[src/rtl/pulse_peak_detector.sv]
// Threshold-crossing pulse detector: emits one record (peak, peak time, width, pile-up) per pulse.
// Optional area accumulator enabled by defining PEAK_DET_AREA_EN.
module pulse_peak_detector #(
  parameter int DATA_W      = 16,
  parameter int TS_W        = 16,
  parameter int WIDTH_W     = 8,
  parameter int HOLDOFF_CYC = 4,
  parameter int LOST_W      = 8,
  parameter int AREA_W      = 24
) (
  input  logic               clk,
  input  logic               reset,
  input  logic               enable,
  input  logic [DATA_W-1:0]  input_data,
  input  logic [DATA_W-1:0]  threshold,
  input  logic               event_ready,
  output logic               event_valid,
  output logic [DATA_W-1:0]  event_amp,
  output logic [TS_W-1:0]    event_time,
  output logic [WIDTH_W-1:0] event_width,
  output logic               event_pileup,
  output logic [AREA_W-1:0]  event_area,
  output logic [LOST_W-1:0]  lost_count,
  output logic [1:0]         dbg_state
);

  localparam int HCNT_W = (HOLDOFF_CYC > 1) ? $clog2(HOLDOFF_CYC) : 1;

  typedef enum logic [1:0] {
    S_IDLE    = 2'd0,
    S_ABOVE   = 2'd1,
    S_HOLDOFF = 2'd2
  } state_e;

  state_e              state_q, state_d;
  logic [TS_W-1:0]     ts_q;
  logic [DATA_W-1:0]   max_q, max_d;
  logic [TS_W-1:0]     tmax_q, tmax_d;
  logic [WIDTH_W-1:0]  width_q, width_d;
  logic [HCNT_W-1:0]   hcnt_q, hcnt_d;
  logic                pileup_q, pileup_d;

  logic                above;
  logic                start_trk, upd_trk, enter_hold, set_pile, push;

  logic                ev_valid_q, ev_valid_d;
  logic [DATA_W-1:0]   ev_amp_q, ev_amp_d;
  logic [TS_W-1:0]     ev_time_q, ev_time_d;
  logic [WIDTH_W-1:0]  ev_width_q, ev_width_d;
  logic                ev_pileup_q, ev_pileup_d;
  logic [LOST_W-1:0]   lost_q, lost_d;

  assign above     = $signed(input_data) > $signed(threshold);
  assign dbg_state = state_q;

  always_ff @(posedge clk or negedge reset) begin
    if (!reset) begin
      state_q <= S_IDLE;
      ts_q    <= '0;
    end else begin
      state_q <= state_d;
      ts_q    <= ts_q + TS_W'(1);
    end
  end

  always_comb begin
    state_d = state_q;
    case (state_q)
      S_IDLE: if (enable && above) state_d = S_ABOVE;
      S_ABOVE: begin
        if (!enable)     state_d = S_IDLE;
        else if (!above) state_d = S_HOLDOFF;
      end
      S_HOLDOFF: begin
        if (!enable)            state_d = S_IDLE;
        else if (hcnt_q == '0)  state_d = above ? S_ABOVE : S_IDLE;
      end
      default: state_d = S_IDLE;
    endcase
  end

  // A push on the last holdoff cycle may restart the trackers from the same sample.
  always_comb begin
    start_trk  = 1'b0;
    upd_trk    = 1'b0;
    enter_hold = 1'b0;
    set_pile   = 1'b0;
    push       = 1'b0;
    case (state_q)
      S_IDLE:  start_trk = enable && above;
      S_ABOVE: begin
        upd_trk    = enable && above;
        enter_hold = enable && !above;
      end
      S_HOLDOFF: begin
        set_pile  = enable && above;
        push      = enable && (hcnt_q == '0);
        start_trk = enable && above && (hcnt_q == '0);
      end
      default: ;
    endcase
  end

  always_comb begin
    max_d    = max_q;
    tmax_d   = tmax_q;
    width_d  = width_q;
    hcnt_d   = hcnt_q;
    pileup_d = pileup_q;
    if (start_trk) begin
      max_d   = input_data;
      tmax_d  = ts_q;
      width_d = WIDTH_W'(1);
    end else if (upd_trk) begin
      if (width_q != '1) width_d = width_q + WIDTH_W'(1);
      if ($signed(input_data) > $signed(max_q)) begin
        max_d  = input_data;
        tmax_d = ts_q;
      end
    end
    if (enter_hold) begin
      hcnt_d   = HCNT_W'(HOLDOFF_CYC - 1);
      pileup_d = 1'b0;
    end else if (state_q == S_HOLDOFF && hcnt_q != '0) begin
      hcnt_d = hcnt_q - HCNT_W'(1);
    end
    if (set_pile) pileup_d = 1'b1;
  end

  always_ff @(posedge clk or negedge reset) begin
    if (!reset) begin
      max_q    <= '0;
      tmax_q   <= '0;
      width_q  <= '0;
      hcnt_q   <= '0;
      pileup_q <= 1'b0;
    end else begin
      max_q    <= max_d;
      tmax_q   <= tmax_d;
      width_q  <= width_d;
      hcnt_q   <= hcnt_d;
      pileup_q <= pileup_d;
    end
  end

  // Handshake: a record transfers on any edge where event_valid && event_ready; while
  // valid is high and ready is low the record is held stable and new pushes are dropped.
  always_comb begin
    ev_valid_d  = ev_valid_q;
    ev_amp_d    = ev_amp_q;
    ev_time_d   = ev_time_q;
    ev_width_d  = ev_width_q;
    ev_pileup_d = ev_pileup_q;
    lost_d      = lost_q;
    if (push && (!ev_valid_q || event_ready)) begin
      ev_valid_d  = 1'b1;
      ev_amp_d    = max_q;
      ev_time_d   = tmax_q;
      ev_width_d  = width_q;
      ev_pileup_d = pileup_q | set_pile;
    end else if (push) begin
      if (lost_q != '1) lost_d = lost_q + LOST_W'(1);
    end else if (ev_valid_q && event_ready) begin
      ev_valid_d = 1'b0;
    end
  end

  always_ff @(posedge clk or negedge reset) begin
    if (!reset) begin
      ev_valid_q  <= 1'b0;
      ev_amp_q    <= '0;
      ev_time_q   <= '0;
      ev_width_q  <= '0;
      ev_pileup_q <= 1'b0;
      lost_q      <= '0;
    end else begin
      ev_valid_q  <= ev_valid_d;
      ev_amp_q    <= ev_amp_d;
      ev_time_q   <= ev_time_d;
      ev_width_q  <= ev_width_d;
      ev_pileup_q <= ev_pileup_d;
      lost_q      <= lost_d;
    end
  end

  assign event_valid  = ev_valid_q;
  assign event_amp    = ev_amp_q;
  assign event_time   = ev_time_q;
  assign event_width  = ev_width_q;
  assign event_pileup = ev_pileup_q;
  assign lost_count   = lost_q;

`ifdef PEAK_DET_AREA_EN
  logic [AREA_W-1:0] sample_ext;
  logic [AREA_W-1:0] area_q, area_d;
  logic [AREA_W-1:0] ev_area_q, ev_area_d;

  assign sample_ext = AREA_W'($signed(input_data));

  always_comb begin
    area_d    = area_q;
    ev_area_d = ev_area_q;
    if (start_trk)    area_d = sample_ext;
    else if (upd_trk) area_d = area_q + sample_ext;
    if (push && (!ev_valid_q || event_ready)) ev_area_d = area_q;
  end

  always_ff @(posedge clk or negedge reset) begin
    if (!reset) begin
      area_q    <= '0;
      ev_area_q <= '0;
    end else begin
      area_q    <= area_d;
      ev_area_q <= ev_area_d;
    end
  end

  assign event_area = ev_area_q;
`else
  assign event_area = '0;
`endif

endmodule

[config.mk]
export PLATFORM = ihp-sg13g2
export DESIGN_NAME = pulse_peak_detector
export DESIGN_NICKNAME = d
export VERILOG_FILES = /design/src/rtl/pulse_peak_detector.sv
export SDC_FILE = /design/constraint.sdc
export NUM_CORES = 1
export LEC_CHECK = 0
export BUFFER_PORTS_ARGS = -buffer_cell sg13g2_buf_2
export CELL_PAD_IN_SITES_DETAIL_PLACEMENT = 0
export CELL_PAD_IN_SITES_GLOBAL_PLACEMENT = 1
export CORE_MARGIN = 24
export CORE_UTILIZATION = 46
export CTS_CLUSTER_SIZE = 5
export DETAILED_ROUTE_END_ITERATION = 7
export PLACE_DENSITY = 0.8
export REMOVE_ABC_BUFFERS = 1
export SLEW_MARGIN = 15
export SYNTH_ARGS = -nofsm -noshare
export SYNTH_HDL_FRONTEND = slang
export SYNTH_SLANG_ARGS = --single-unit
export TNS_END_PERCENT = 5
[constraint.sdc]
create_clock -name clk -period 1.96 [get_ports clk]
set_input_delay 0.49 -clock clk [delete_from_list [all_inputs] [get_ports clk]]
set_output_delay 0.49 -clock clk [all_outputs]
set_load 0.005 [all_outputs]
==> results.sh, run 1 <==
export IMPL_status="finished, violations left"
export IMPL_failed_checks="fanout limit"
export IMPL_p_seq_share_pct=58.6
export IMPL_combPwrFrac_pct=14.3
export IMPL_cts_root_buf="buf_8"
export IMPL_finalCritPeriodShare_pct=89.1
export IMPL_cts_resized=0
export IMPL_postSynthCellCount=494
export IMPL_clock_skew_final_ns=0.00761
export IMPL_cts_sinks=111
export IMPL_synth_compound_area_share_pct=6.64
export IMPL_yosys_warnings=1
export IMPL_crit_slowest_cell="nand4_1"
export IMPL_num_fill_cells=1115
export IMPL_cap_viol_max_count=0
export IMPL_seq_area_sq_mm=0.00544
export IMPL_avgSynthCellArea_sq_um=20.2
export IMPL_multiInputGateArea_sq_mm=0.00384
export IMPL_num_antenna_cells=0
export IMPL_period_minus_slack_ns=1.75
export IMPL_hold_path_class="flip-flop to flip-flop"
export IMPL_ys_ff_latch=111
export IMPL_ys_flop_type="dfrbpq_1"
export IMPL_slew_violations=0
export IMPL_finalWeightedCongestion=0.510
export IMPL_arrival_ns=1.92
export IMPL_timing_fmax_ghz=0.573
export IMPL_synth_comb_area_leader="simple AND/OR/NAND/NOR gates"
export IMPL_htreeDepth=4
export IMPL_grt_max_degree=17
export IMPL_tightestPinTransition_ns=0.227
export IMPL_crit_path_start="input_data[14]"
export IMPL_firstDrtPassIters=4
export IMPL_grt_pass1_vias=4044
export IMPL_core_sq_mm=0.0211
export IMPL_mappedNetlistArea_sq_mm=0.00998
export IMPL_leakagePower_nw=673
export IMPL_track_usage_pct=6.38
export IMPL_clkPwrFrac_pct=27.1
export IMPL_hold_viol=0
export IMPL_cts_hold_buffers=0
export IMPL_setup_viol=0
export IMPL_crit_family="simple AND/OR/NAND/NOR gates"
export IMPL_ys_top_cells_by_count="111 x dfrbpq_1, 71 x mux2_1, 32 x buf_1, 25 x nand2b_1"
export IMPL_path_cells="buf_2 > xor2_1 > nor4_2 > nand4_1 > nor2_1 > nand3_1 > a221oi_1 > buf_4 > buf_8 > mux2_2"
export IMPL_p_switching_mw=1.24
export IMPL_worst_slack_ns=0.213
export IMPL_ys_types=34
export IMPL_start_util_pct=47.3
export IMPL_fin_nets=665
export IMPL_synthMuxAreaShare_pct=13.3
export IMPL_hold_slack_ns=0.281
export IMPL_io_buffer_count=87
export IMPL_fanout_violations=1
export IMPL_crit_buf_inv=3
export IMPL_wl_per_cell_microns=28.4
export IMPL_p_sw_share_pct=18.3
export IMPL_rr_startpoint="max_q[15]"
export IMPL_synth_seq_area_share_pct=54.5
export IMPL_vias=3679
export IMPL_drc_errors=0
export IMPL_ys_top_cells_by_area="dfrbpq_1 55%, mux2_1 13%, xnor2_1 2.8%, xor2_1 2.5%, buf_1 2.3%"
export IMPL_drtIter0Drc=223
export IMPL_clk_path_buf_depth=2
export IMPL_cp_max_fo=8
export IMPL_worstPathRequired_ns=2.13
export IMPL_grt_first_pass_wirelength_microns=28000
export IMPL_min_delay_start="ts_q[15]"
export IMPL_grt_overflow_total=0
export IMPL_vias_per_cell=5.86
export IMPL_crit_path_start_kind="input port"
export IMPL_drtAntennaViolNets=0
export IMPL_tritoncts="done"
export IMPL_synth_xor_area_share_pct=5.24
export IMPL_clk_latency_ns=0.30
export IMPL_yosys_area_top_type="dfrbpq_1"
export IMPL_cts_clk_slew_worst_paths_ns=0.03
export IMPL_slowest_delay_ns=0.22
export IMPL_die_x_microns=195
export IMPL_p_per_area_mw_per_mm2=582
export IMPL_worstSetupPathType="input port to flip-flop"
export IMPL_post_place_ws_ns=-0.0979
export IMPL_yosysMostFrequentCell="dfrbpq_1"
export IMPL_die_y_microns=195
export IMPL_rsz0062_at_grt="false"
export IMPL_die_area_sq_mm=0.0381
export IMPL_cts_made_buffers=17
export IMPL_nWellTaps=0
export IMPL_ir_drop_mv=5.88
export IMPL_cts_setup_buffers=0
export IMPL_antenna_found_initial=0
export IMPL_post_dp_hpwl_microns=14300
export IMPL_layout_drive_gt1_share_pct=19.3
export IMPL_ios=112
export IMPL_synth_simple_gate_area_share_pct=13.3
export IMPL_rows=38
export IMPL_p_int_mw=5.50
export IMPL_crit_path_end_kind="flip-flop"
export IMPL_area_growth_pct=16.0
export IMPL_yosys_area_top_type_share_pct=54.5
export IMPL_slew_headroom_pct=90.9
export IMPL_drt_wl_total_microns=17800
[state kept, by name, indices dropped and copies added, names as in the netlist]
register	cells
pileup_q	1
max_q	16
event_valid	1
event_pileup	1
event_amp	16
event_time	16
ts_q	16
dbg_state	2
tmax_q	16
hcnt_q	2
event_width	8
width_q	8
lost_count	8
[layer usage]
metal | track usage (%) | vias up | wire length [microns]
Metal1 | - | 2017 | -
Metal4 | 0 | 0 | 307
Metal5 | 0 | - | 0
Metal2 | 16.3 | 1607 | 9810
Metal3 | 9.89 | 55 | 7710
[worst register-to-register path: cells and delay by family, from the launching register on]
family / cells / stage delay, ns
mux: 1 / 0.17
simple gates: 4 / 0.60
buf+inv: 2 / 0.30
compound gates: 1 / 0.20
xor+xnor: 1 / 0.12
flops: 1 / 0.22
[cell families after synthesis]
group           count (synthesis)
compound gates                 62
flops                         111
mux                            73
other cells                     1
buf+inv                        70
xor+xnor                       36
simple gates                  141
[final timing paths]
check,to,slack [ns],cells past startpoint
setup / recovery,max_q[4],0.21,10
setup reg to reg,max_q[4],0.24,9
min in group asynchronous,event_time[9],0.45,1
hold reg to reg,ts_q[15],0.28,1
hold / removal,ts_q[15],0.28,1
max in group asynchronous,lost_count[7],1.02,3
[cells in the final DEF, fill, tap and decap left out, types with 2 or more instances in the layout]
cell type  instances
dfrbpq_1         111
buf_2             94
mux2_1            71
buf_1             41
inv_1             25
nand2b_1          25
nor2b_1           24
tielo             24
o21ai_1           23
nand2_1           22
xnor2_1           19
xor2_1            17
buf_16            16
nand3_1           15
a21oi_1           14
nor2_1            12
nand4_1           11
a221oi_1          11
and2_1             9
a21o_1             8
a22oi_1            6
and3_1             5
nor3_1             4
buf_8              4
nor4_2             3
and4_1             3
nand3b_1           2
nor4_1             2
mux2_2             2
[power by group through the flow]
stage | combinational [mW] | sequential (mW) | clock, mW
2_1_floorplan | 0.617 | 3.90 | 0
3_3_place_gp | 0.960 | 3.97 | 0
3_5_place_dp | 0.971 | 3.98 | 0
4_1_cts | 0.985 | 3.96 | 1.86
5_1_grt | 1.08 | 4.01 | 1.93
6_report | 0.966 | 3.95 | 1.82
[through the flow]
step                instance area [sq um]  setup TNS [ns]  power [mW]  utilization [%]  std cells
finish                              11600               0        6.74             54.9        628
CTS                                 11600               0        6.81             54.9        628
global route                        11600               0        7.02             54.9        628
global placement                    10800          -0.125        4.93             51.3        610
floorplan                            9590          -53.63        4.52                -        471
detailed placement                  10800           -1.92        4.96             51.3        610
[cell type report]
class / count / area share [%]
Clock buffer: 17 / 6.47
Clock inverter: 1 / 0.0470
Inverter: 24 / 1.13
Multi-Input combinational cell: 312 / 33.2
Sequential cell: 111 / 47.0
Tie cell: 24 / 1.50
Timing Repair Buffer: 139 / 10.7
Note: power is estimated with default switching activity, not from simulation.
==> run 2: changes to the inputs <==
--- a/config.mk
+++ b/config.mk
@@ -9,10 +9,10 @@
 export CELL_PAD_IN_SITES_DETAIL_PLACEMENT = 0
 export CELL_PAD_IN_SITES_GLOBAL_PLACEMENT = 1
 export CORE_MARGIN = 24
-export CORE_UTILIZATION = 46
+export CORE_UTILIZATION = 41
 export CTS_CLUSTER_SIZE = 5
 export DETAILED_ROUTE_END_ITERATION = 7
-export PLACE_DENSITY = 0.8
+export PLACE_DENSITY = 0.75
 export REMOVE_ABC_BUFFERS = 1
 export SLEW_MARGIN = 15
 export SYNTH_ARGS = -nofsm -noshare
==> constraint.sdc (replaced) <==
create_clock -name clk -period 1.4 [get_ports clk]
set_input_delay 0.35 -clock clk [delete_from_list [all_inputs] [get_ports clk]]
set_output_delay 0.35 -clock clk [all_outputs]
set_load 0.005 [all_outputs]
==> run 2 against run 1 <==
  * The run ends with fanout limit, setup timing unresolved
  * Flip-flop and latch count unchanged
  * Setup slack got worse by 0.44 ns
  * Register-to-register slack got worse by 0.47 ns
  * Hold slack improved by 0.0032 ns
  * Critical path type is now flip-flop to flip-flop
  * Die area increased by 9.1%
  * Critical path depth decreased by 1
  * Largest power group unchanged
  * Final cell count increased by 13%
  * Clock power increased by 41%
  * Global-route usage decreased by 0.13 points
  * Clock-buffer cell count unchanged
  * Design area increased by 7.3%
==> results.sh, run 2 (same netlist as run 1, synthesis figures left out) <==
export IMPL_status="finished, violations left"
export IMPL_failed_checks="fanout limit, setup timing"
export IMPL_grt_overflow_total=0
export IMPL_clkPwrFrac_pct=26.5
export IMPL_worstSetupPathType="flip-flop to flip-flop"
export IMPL_top_layer="Metal4"
export IMPL_slew_violations=0
export IMPL_setup_viol=35
export IMPL_min_path_cells=2
export IMPL_drtIter0Drc=145
export IMPL_drt_wl_total_microns=19000
export IMPL_hold_viol=0
export IMPL_finalCritPeriodShare_pct=116
export IMPL_fanout_violations=1
export IMPL_core_sq_mm=0.0235
export IMPL_antenna_found_initial=0
export IMPL_cts_hold_buffers=0
export IMPL_layout_commonest_cell="dfrbpq_1"
export IMPL_io_buffer_count=87
export IMPL_cp_max_fo=7
export IMPL_nWellTaps=0
export IMPL_hold_slack_ns=0.284
export IMPL_ir_drop_mv=14.6
export IMPL_p_per_area_mw_per_mm2=780
export IMPL_worstPathRequired_ns=1.58
export IMPL_p_switching_mw=1.81
export IMPL_area_growth_pct=24.5
export IMPL_wl_metal4_microns=215
export IMPL_crit_path_start_kind="flip-flop"
export IMPL_rrSetupSlack_ns=-0.23
export IMPL_wl_per_cell_microns=26.9
export IMPL_grt_max_degree=17
export IMPL_finalNonFillerCells=708
export IMPL_start_util_pct=42.4
export IMPL_rows=40
export IMPL_grt_pass1_vias=4358
export IMPL_layout_drive_gt1_share_pct=21.2
export IMPL_fin_nets=745
export IMPL_final_cell_mix="109 x dfrbpq_1, 102 x buf_2, 101 x buf_1"
export IMPL_track_usage_pct=6.25
export IMPL_cts_made_buffers=17
export IMPL_place_inst=687
export IMPL_drc_errors=0
export IMPL_tightestPinTransition_ns=0.228
export IMPL_firstDrtPassIters=4
export IMPL_worst_slack_ns=-0.230
export IMPL_p_sw_share_pct=18.6
export IMPL_crit_path_end_kind="flip-flop"
export IMPL_vias=4068
export IMPL_cts_clk_slew_worst_paths_ns=0.03
export IMPL_wl_metal2_microns=10600
export IMPL_die_area_sq_mm=0.0416
export IMPL_die_x_microns=204
export IMPL_p_int_mw=7.88
export IMPL_arrival_ns=1.81
export IMPL_slew_headroom_pct=90.9
export IMPL_post_dp_hpwl_microns=15700
export IMPL_timing_fmax_ghz=0.614
export IMPL_vias_per_cell=5.75
export IMPL_leakagePower_nw=780
export IMPL_die_y_microns=204
export IMPL_post_place_ws_ns=-0.515
export IMPL_final_setup_tns_ns=-6.48
export IMPL_period_minus_slack_ns=1.63
export IMPL_grt_first_pass_wirelength_microns=29700
export IMPL_htreeDepth=4
export IMPL_p_seq_share_pct=56.4
export IMPL_hold_path_class="flip-flop to flip-flop"
export IMPL_total_power_mw=9.69
export IMPL_cts_root_buf="buf_8"
export IMPL_tritoncts="done"
export IMPL_clk_path_buf_depth=2
export IMPL_reg2reg_depth=9
export IMPL_finalWeightedCongestion=0.548
export IMPL_clk_latency_ns=0.30
export IMPL_drtAntennaViolNets=0
export IMPL_num_antenna_cells=0
export IMPL_ios=112
export IMPL_combPwrFrac_pct=17.2
export IMPL_cap_viol_max_count=0
export IMPL_wl_metal3_microns=8240
export IMPL_rsz0062_at_grt="true"
export IMPL_clock_skew_final_ns=0.00657
export IMPL_cts_sinks=111
run 2: timing repair:
item                                    4_1_cts  5_1_grt
endpoints found under the setup margin       42       52
setup buffers                                 2        1
pin swaps                                    11        6
gates resized for setup                       9       12
run 2: per-stage QoR:
stage | utilization, % | area [sq um]
6_report | 52.8 | 12400
5_1_grt | 52.8 | 12400
4_1_cts | 52.7 | 12400
3_5_place_dp | 49.0 | 11500
3_3_place_gp | 48.9 | 11500
2_1_floorplan | - | 9590
run 2: cell type report:
| type | count | area, sq um |
|---|---|---|
| multi-input combinational | 312 | 3870 |
| clock buffer | 17 | 749 |
| fill | 1278 | 11100 |
| timing repair buffer | 219 | 2050 |
| inverter | 24 | 132 |
| tie | 24 | 174 |
| sequential | 111 | 5440 |
| clock inverter | 1 | 5.44 |
run 2: worst paths after layout:
kind / from / end
worst max-delay path: max_q[14] / max_q[4]
worst min-delay path: pileup_q / pileup_q
worst max register to register: max_q[14] / max_q[4]
worst min register to register: pileup_q / pileup_q
max in group asynchronous: reset / max_q[1]
min in group asynchronous: reset / hcnt_q[1]
run 2: layer usage:
metal / GRT usage (%) / vias to the layer above
Metal1: - / 2179
Metal2: 15.9 / 1845
Metal3: 9.81 / 44
Metal4: 0 / 0
Metal5: 0 / -
run 2: critical path: stages (launching register included):
cell      delay (ns)
dfrbpq_2        0.18
xor2_1          0.10
nor4_2          0.12
nand4_1         0.19
nor2_1          0.10
nand3_1         0.11
a221oi_1        0.23
buf_4           0.21
buf_16          0.10
mux2_2          0.17
run 2: power by group through the flow:
stage          Combinational, mW  Sequential, mW  Clock [mW]
2_1_floorplan              0.863            5.46           0
3_3_place_gp                1.59            5.49           0
3_5_place_dp                1.63            5.50           0
4_1_cts                     1.68            5.47        2.61
5_1_grt                     1.86            5.53        2.72
6_report                    1.67            5.46        2.56
==> run 3: changes to the inputs <==
--- a/config.mk
+++ b/config.mk
@@ -5,14 +5,15 @@
 export SDC_FILE = /design/constraint.sdc
 export NUM_CORES = 1
 export LEC_CHECK = 0
+export ABC_AREA = 1
 export BUFFER_PORTS_ARGS = -buffer_cell sg13g2_buf_2
 export CELL_PAD_IN_SITES_DETAIL_PLACEMENT = 0
 export CELL_PAD_IN_SITES_GLOBAL_PLACEMENT = 1
 export CORE_MARGIN = 24
-export CORE_UTILIZATION = 41
+export CORE_UTILIZATION = 40
 export CTS_CLUSTER_SIZE = 5
 export DETAILED_ROUTE_END_ITERATION = 7
-export PLACE_DENSITY = 0.75
+export PLACE_DENSITY = 0.76
 export REMOVE_ABC_BUFFERS = 1
 export SLEW_MARGIN = 15
 export SYNTH_ARGS = -nofsm -noshare
==> run 3 against run 2 <==
  * The run still ends with fanout limit, setup timing unresolved
  * Clock-buffer cell count stayed put
  * Design area grew 5.6%
  * Power decreased by 3.7%
  * Synthesized area decreased by 0.31%
  * Register-to-register slack gained 0.15 ns
  * First-iteration DRC count is 56% higher
  * Critical path type is now input port to flip-flop
  * Critical endpoint is now tmax_q[14]
  * Largest power group unchanged
  * Highest routed layer unchanged
==> results.sh, run 3 <==
export IMPL_crit_family="simple AND/OR/NAND/NOR gates"
export IMPL_final_cell_mix="119 x buf_1, 109 x dfrbpq_1, 103 x buf_2"
export IMPL_fanout_violations=1
export IMPL_place_inst=815
export IMPL_avgSynthCellArea_sq_um=16.8
export IMPL_slew_headroom_pct=90.8
export IMPL_yosys_area_top_type="dfrbpq_1"
export IMPL_yosys_warnings=1
export IMPL_grt_first_pass_wirelength_microns=32100
export IMPL_wl_per_cell_microns=24.3
export IMPL_firstDrtPassIters=4
export IMPL_hold_viol=0
export IMPL_drt_wl_total_microns=20500
export IMPL_ys_flop_type="dfrbpq_1"
export IMPL_tightestPinTransition_ns=0.232
export IMPL_num_antenna_cells=0
export IMPL_ys_types=32
export IMPL_cp_max_fo=5
export IMPL_cts_sinks=111
export IMPL_crit_path_start_kind="input port"
export IMPL_worstPathRequired_ns=1.59
export IMPL_final_util_pct=53.8
export IMPL_timing_fmax_ghz=0.652
export IMPL_start_util_pct=40.8
export IMPL_ys_top_cells_by_area="dfrbpq_1 55%, nand2_1 6.2%, nand2_2 6.0%, mux2_1 4.6%, nand3_1 3.8%"
export IMPL_hold_path_class="input port to flip-flop"
export IMPL_slowest_delay_ns=0.15
export IMPL_cts_made_buffers=17
export IMPL_yosys_area_top_type_share_pct=54.7
export IMPL_core_sq_mm=0.0244
export IMPL_ios=112
export IMPL_nWellTaps=0
export IMPL_mappedNetlistArea_sq_mm=0.00995
export IMPL_status="finished, violations left"
export IMPL_slew_violations=0
export IMPL_layout_commonest_cell="buf_1"
export IMPL_crit_slowest_cell="nand4_1"
export IMPL_io_buffer_count=87
export IMPL_postSynthCellCount=591
export IMPL_finalNonFillerCells=843
export IMPL_tritoncts="done"
export IMPL_yosysMostFrequentCell="dfrbpq_1"
export IMPL_timing_critical_path_mode_cell="nand2_2"
export IMPL_cts_hold_buffers=0
export IMPL_cap_viol_max_count=0
export IMPL_drtIter0Drc=226
export IMPL_num_fill_cells=1352
export IMPL_failed_checks="fanout limit, setup timing"
export IMPL_area_growth_pct=32.0
export IMPL_worst_slack_ns=-0.135
export IMPL_worstSetupPathType="input port to flip-flop"
export IMPL_ir_drop_mv=16.0
export IMPL_cts_clk_slew_worst_paths_ns=0.03
export IMPL_finalWeightedCongestion=0.537
export IMPL_fin_nets=880
export IMPL_period_minus_slack_ns=1.53
export IMPL_final_area_sq_mm=0.0131
export IMPL_hold_slack_ns=0.228
export IMPL_grt_overflow_total=0
export IMPL_rsz0062_at_grt="true"
export IMPL_placed_area_sq_mm=0.0119
export IMPL_clock_skew_final_ns=0.0184
export IMPL_leakagePower_nw=799
export IMPL_total_power_mw=9.33
export IMPL_htreeDepth=4
export IMPL_post_place_ws_ns=-0.475
export IMPL_ys_ff_latch=111
export IMPL_rows=41
export IMPL_antenna_found_initial=0
export IMPL_crit_path_end_kind="flip-flop"
export IMPL_vias=4494
export IMPL_ys_top_cells_by_count="111 x dfrbpq_1, 85 x nand2_1, 60 x inv_1, 55 x nand2_2, 42 x nand3_1"
export IMPL_die_area_sq_mm=0.0423
export IMPL_vias_per_cell=5.33
export IMPL_die_y_microns=206
export IMPL_clk_path_buf_depth=2
export IMPL_final_setup_tns_ns=-4.29
export IMPL_drc_errors=0
export IMPL_arrival_ns=1.73
export IMPL_p_per_area_mw_per_mm2=711
export IMPL_grt_max_degree=17
export IMPL_post_dp_hpwl_microns=16600
export IMPL_grt_pass1_vias=4796
export IMPL_cts_root_buf="buf_8"
export IMPL_die_x_microns=206
export IMPL_setup_viol=39
export IMPL_layout_drive_gt1_share_pct=29.1
export IMPL_track_usage_pct=6.63
export IMPL_drtAntennaViolNets=0
export IMPL_synth_seq_area_share_pct=54.7
export IMPL_finalCritPeriodShare_pct=110
export IMPL_crit_buf_inv=5
export IMPL_path_cells="buf_2 > nand2b_1 > nand4_1 > nor3_1 > nand2_1 > inv_2 > nand2_2 > nand2_2 > nand3_1 > buf_1 > nor2b_2 > nand2_2 > nand2_2 > buf_8 > buf_4 > nand2_2 > nand2_2"
export IMPL_clk_latency_ns=0.31
[run 3: final timing paths]
kind | to | slack [ns] | from | depth (start not counted)
hold reg to reg | tmax_q[13] | 0.28 | ts_q[13] | 2
setup / recovery | tmax_q[14] | -0.13 | input_data[13] | 17
max in group asynchronous | ts_q[1] | 0.65 | reset | 3
setup reg to reg | tmax_q[14] | -0.08 | max_q[1] | 21
hold / removal | max_q[6] | 0.23 | input_data[6] | 3
min in group asynchronous | event_time[8] | 0.29 | reset | 1
[run 3: logic make-up after synthesis]
family / after synthesis / synth area share [%]
multiplexers: 25 / 4.56
AND/OR/NAND/NOR: 262 / 23.3
XOR/XNOR: 27 / 3.94
flip-flops: 111 / 54.7
AO/OA/AOI/OAI: 57 / 5.61
buffers and inverters: 108 / 7.81
other: 1 / 0.0730
[run 3: layer usage]
layer,global-route usage (%),wire [microns]
Metal5,0,0
Metal4,0.0419,354
Metal3,10.5,8870
Metal2,16.7,11300
[run 3: layout make-up]
cell class / count / area [sq um] / area share [%]
sequential: 111 / 5440 / 41.5
multi-input combinational: 371 / 3820 / 29.1
timing repair buffer: 256 / 2570 / 19.6
clock buffer: 17 / 749 / 5.71
inverter: 63 / 359 / 2.74
tie: 24 / 174 / 1.33
clock inverter: 1 / 5.44 / 0.0415
[run 3: timing repair]
action                                  4_1_cts  5_1_grt
resized for setup                            24       32
setup buffers                                 6        4
endpoints found under the setup margin       43       44
cloned                                        0        0
pin swaps                                     8       11
[run 3: worst reg2reg max path, stage by stage (launching register included)]
cell	delay, ns
dfrbpq_2	0.19
xnor2_1	0.10
nand2_1	0.07
nand2_1	0.04
nand2_1	0.05
nand2_1	0.04
nand2_1	0.05
nand2_1	0.04
nand2_2	0.05
nand2_2	0.04
nand2_2	0.05
nand2_2	0.03
nand2_1	0.05
nand2_1	0.04
nand2_1	0.05
nand2_1	0.04
nand2_2	0.10
nand2_2	0.07
buf_8	0.10
buf_4	0.10
nand2_2	0.05
nand2_2	0.03
[run 3: power by group]
| part | internal (mW) | switching [mW] | total [mW] |
|---|---|---|---|
| Sequential | 5.01 | 0.196 | 5.21 |
| Combinational | 0.779 | 0.761 | 1.54 |
| Clock | 1.71 | 0.867 | 2.58 |
| Total | 7.50 | 1.82 | 9.33 |
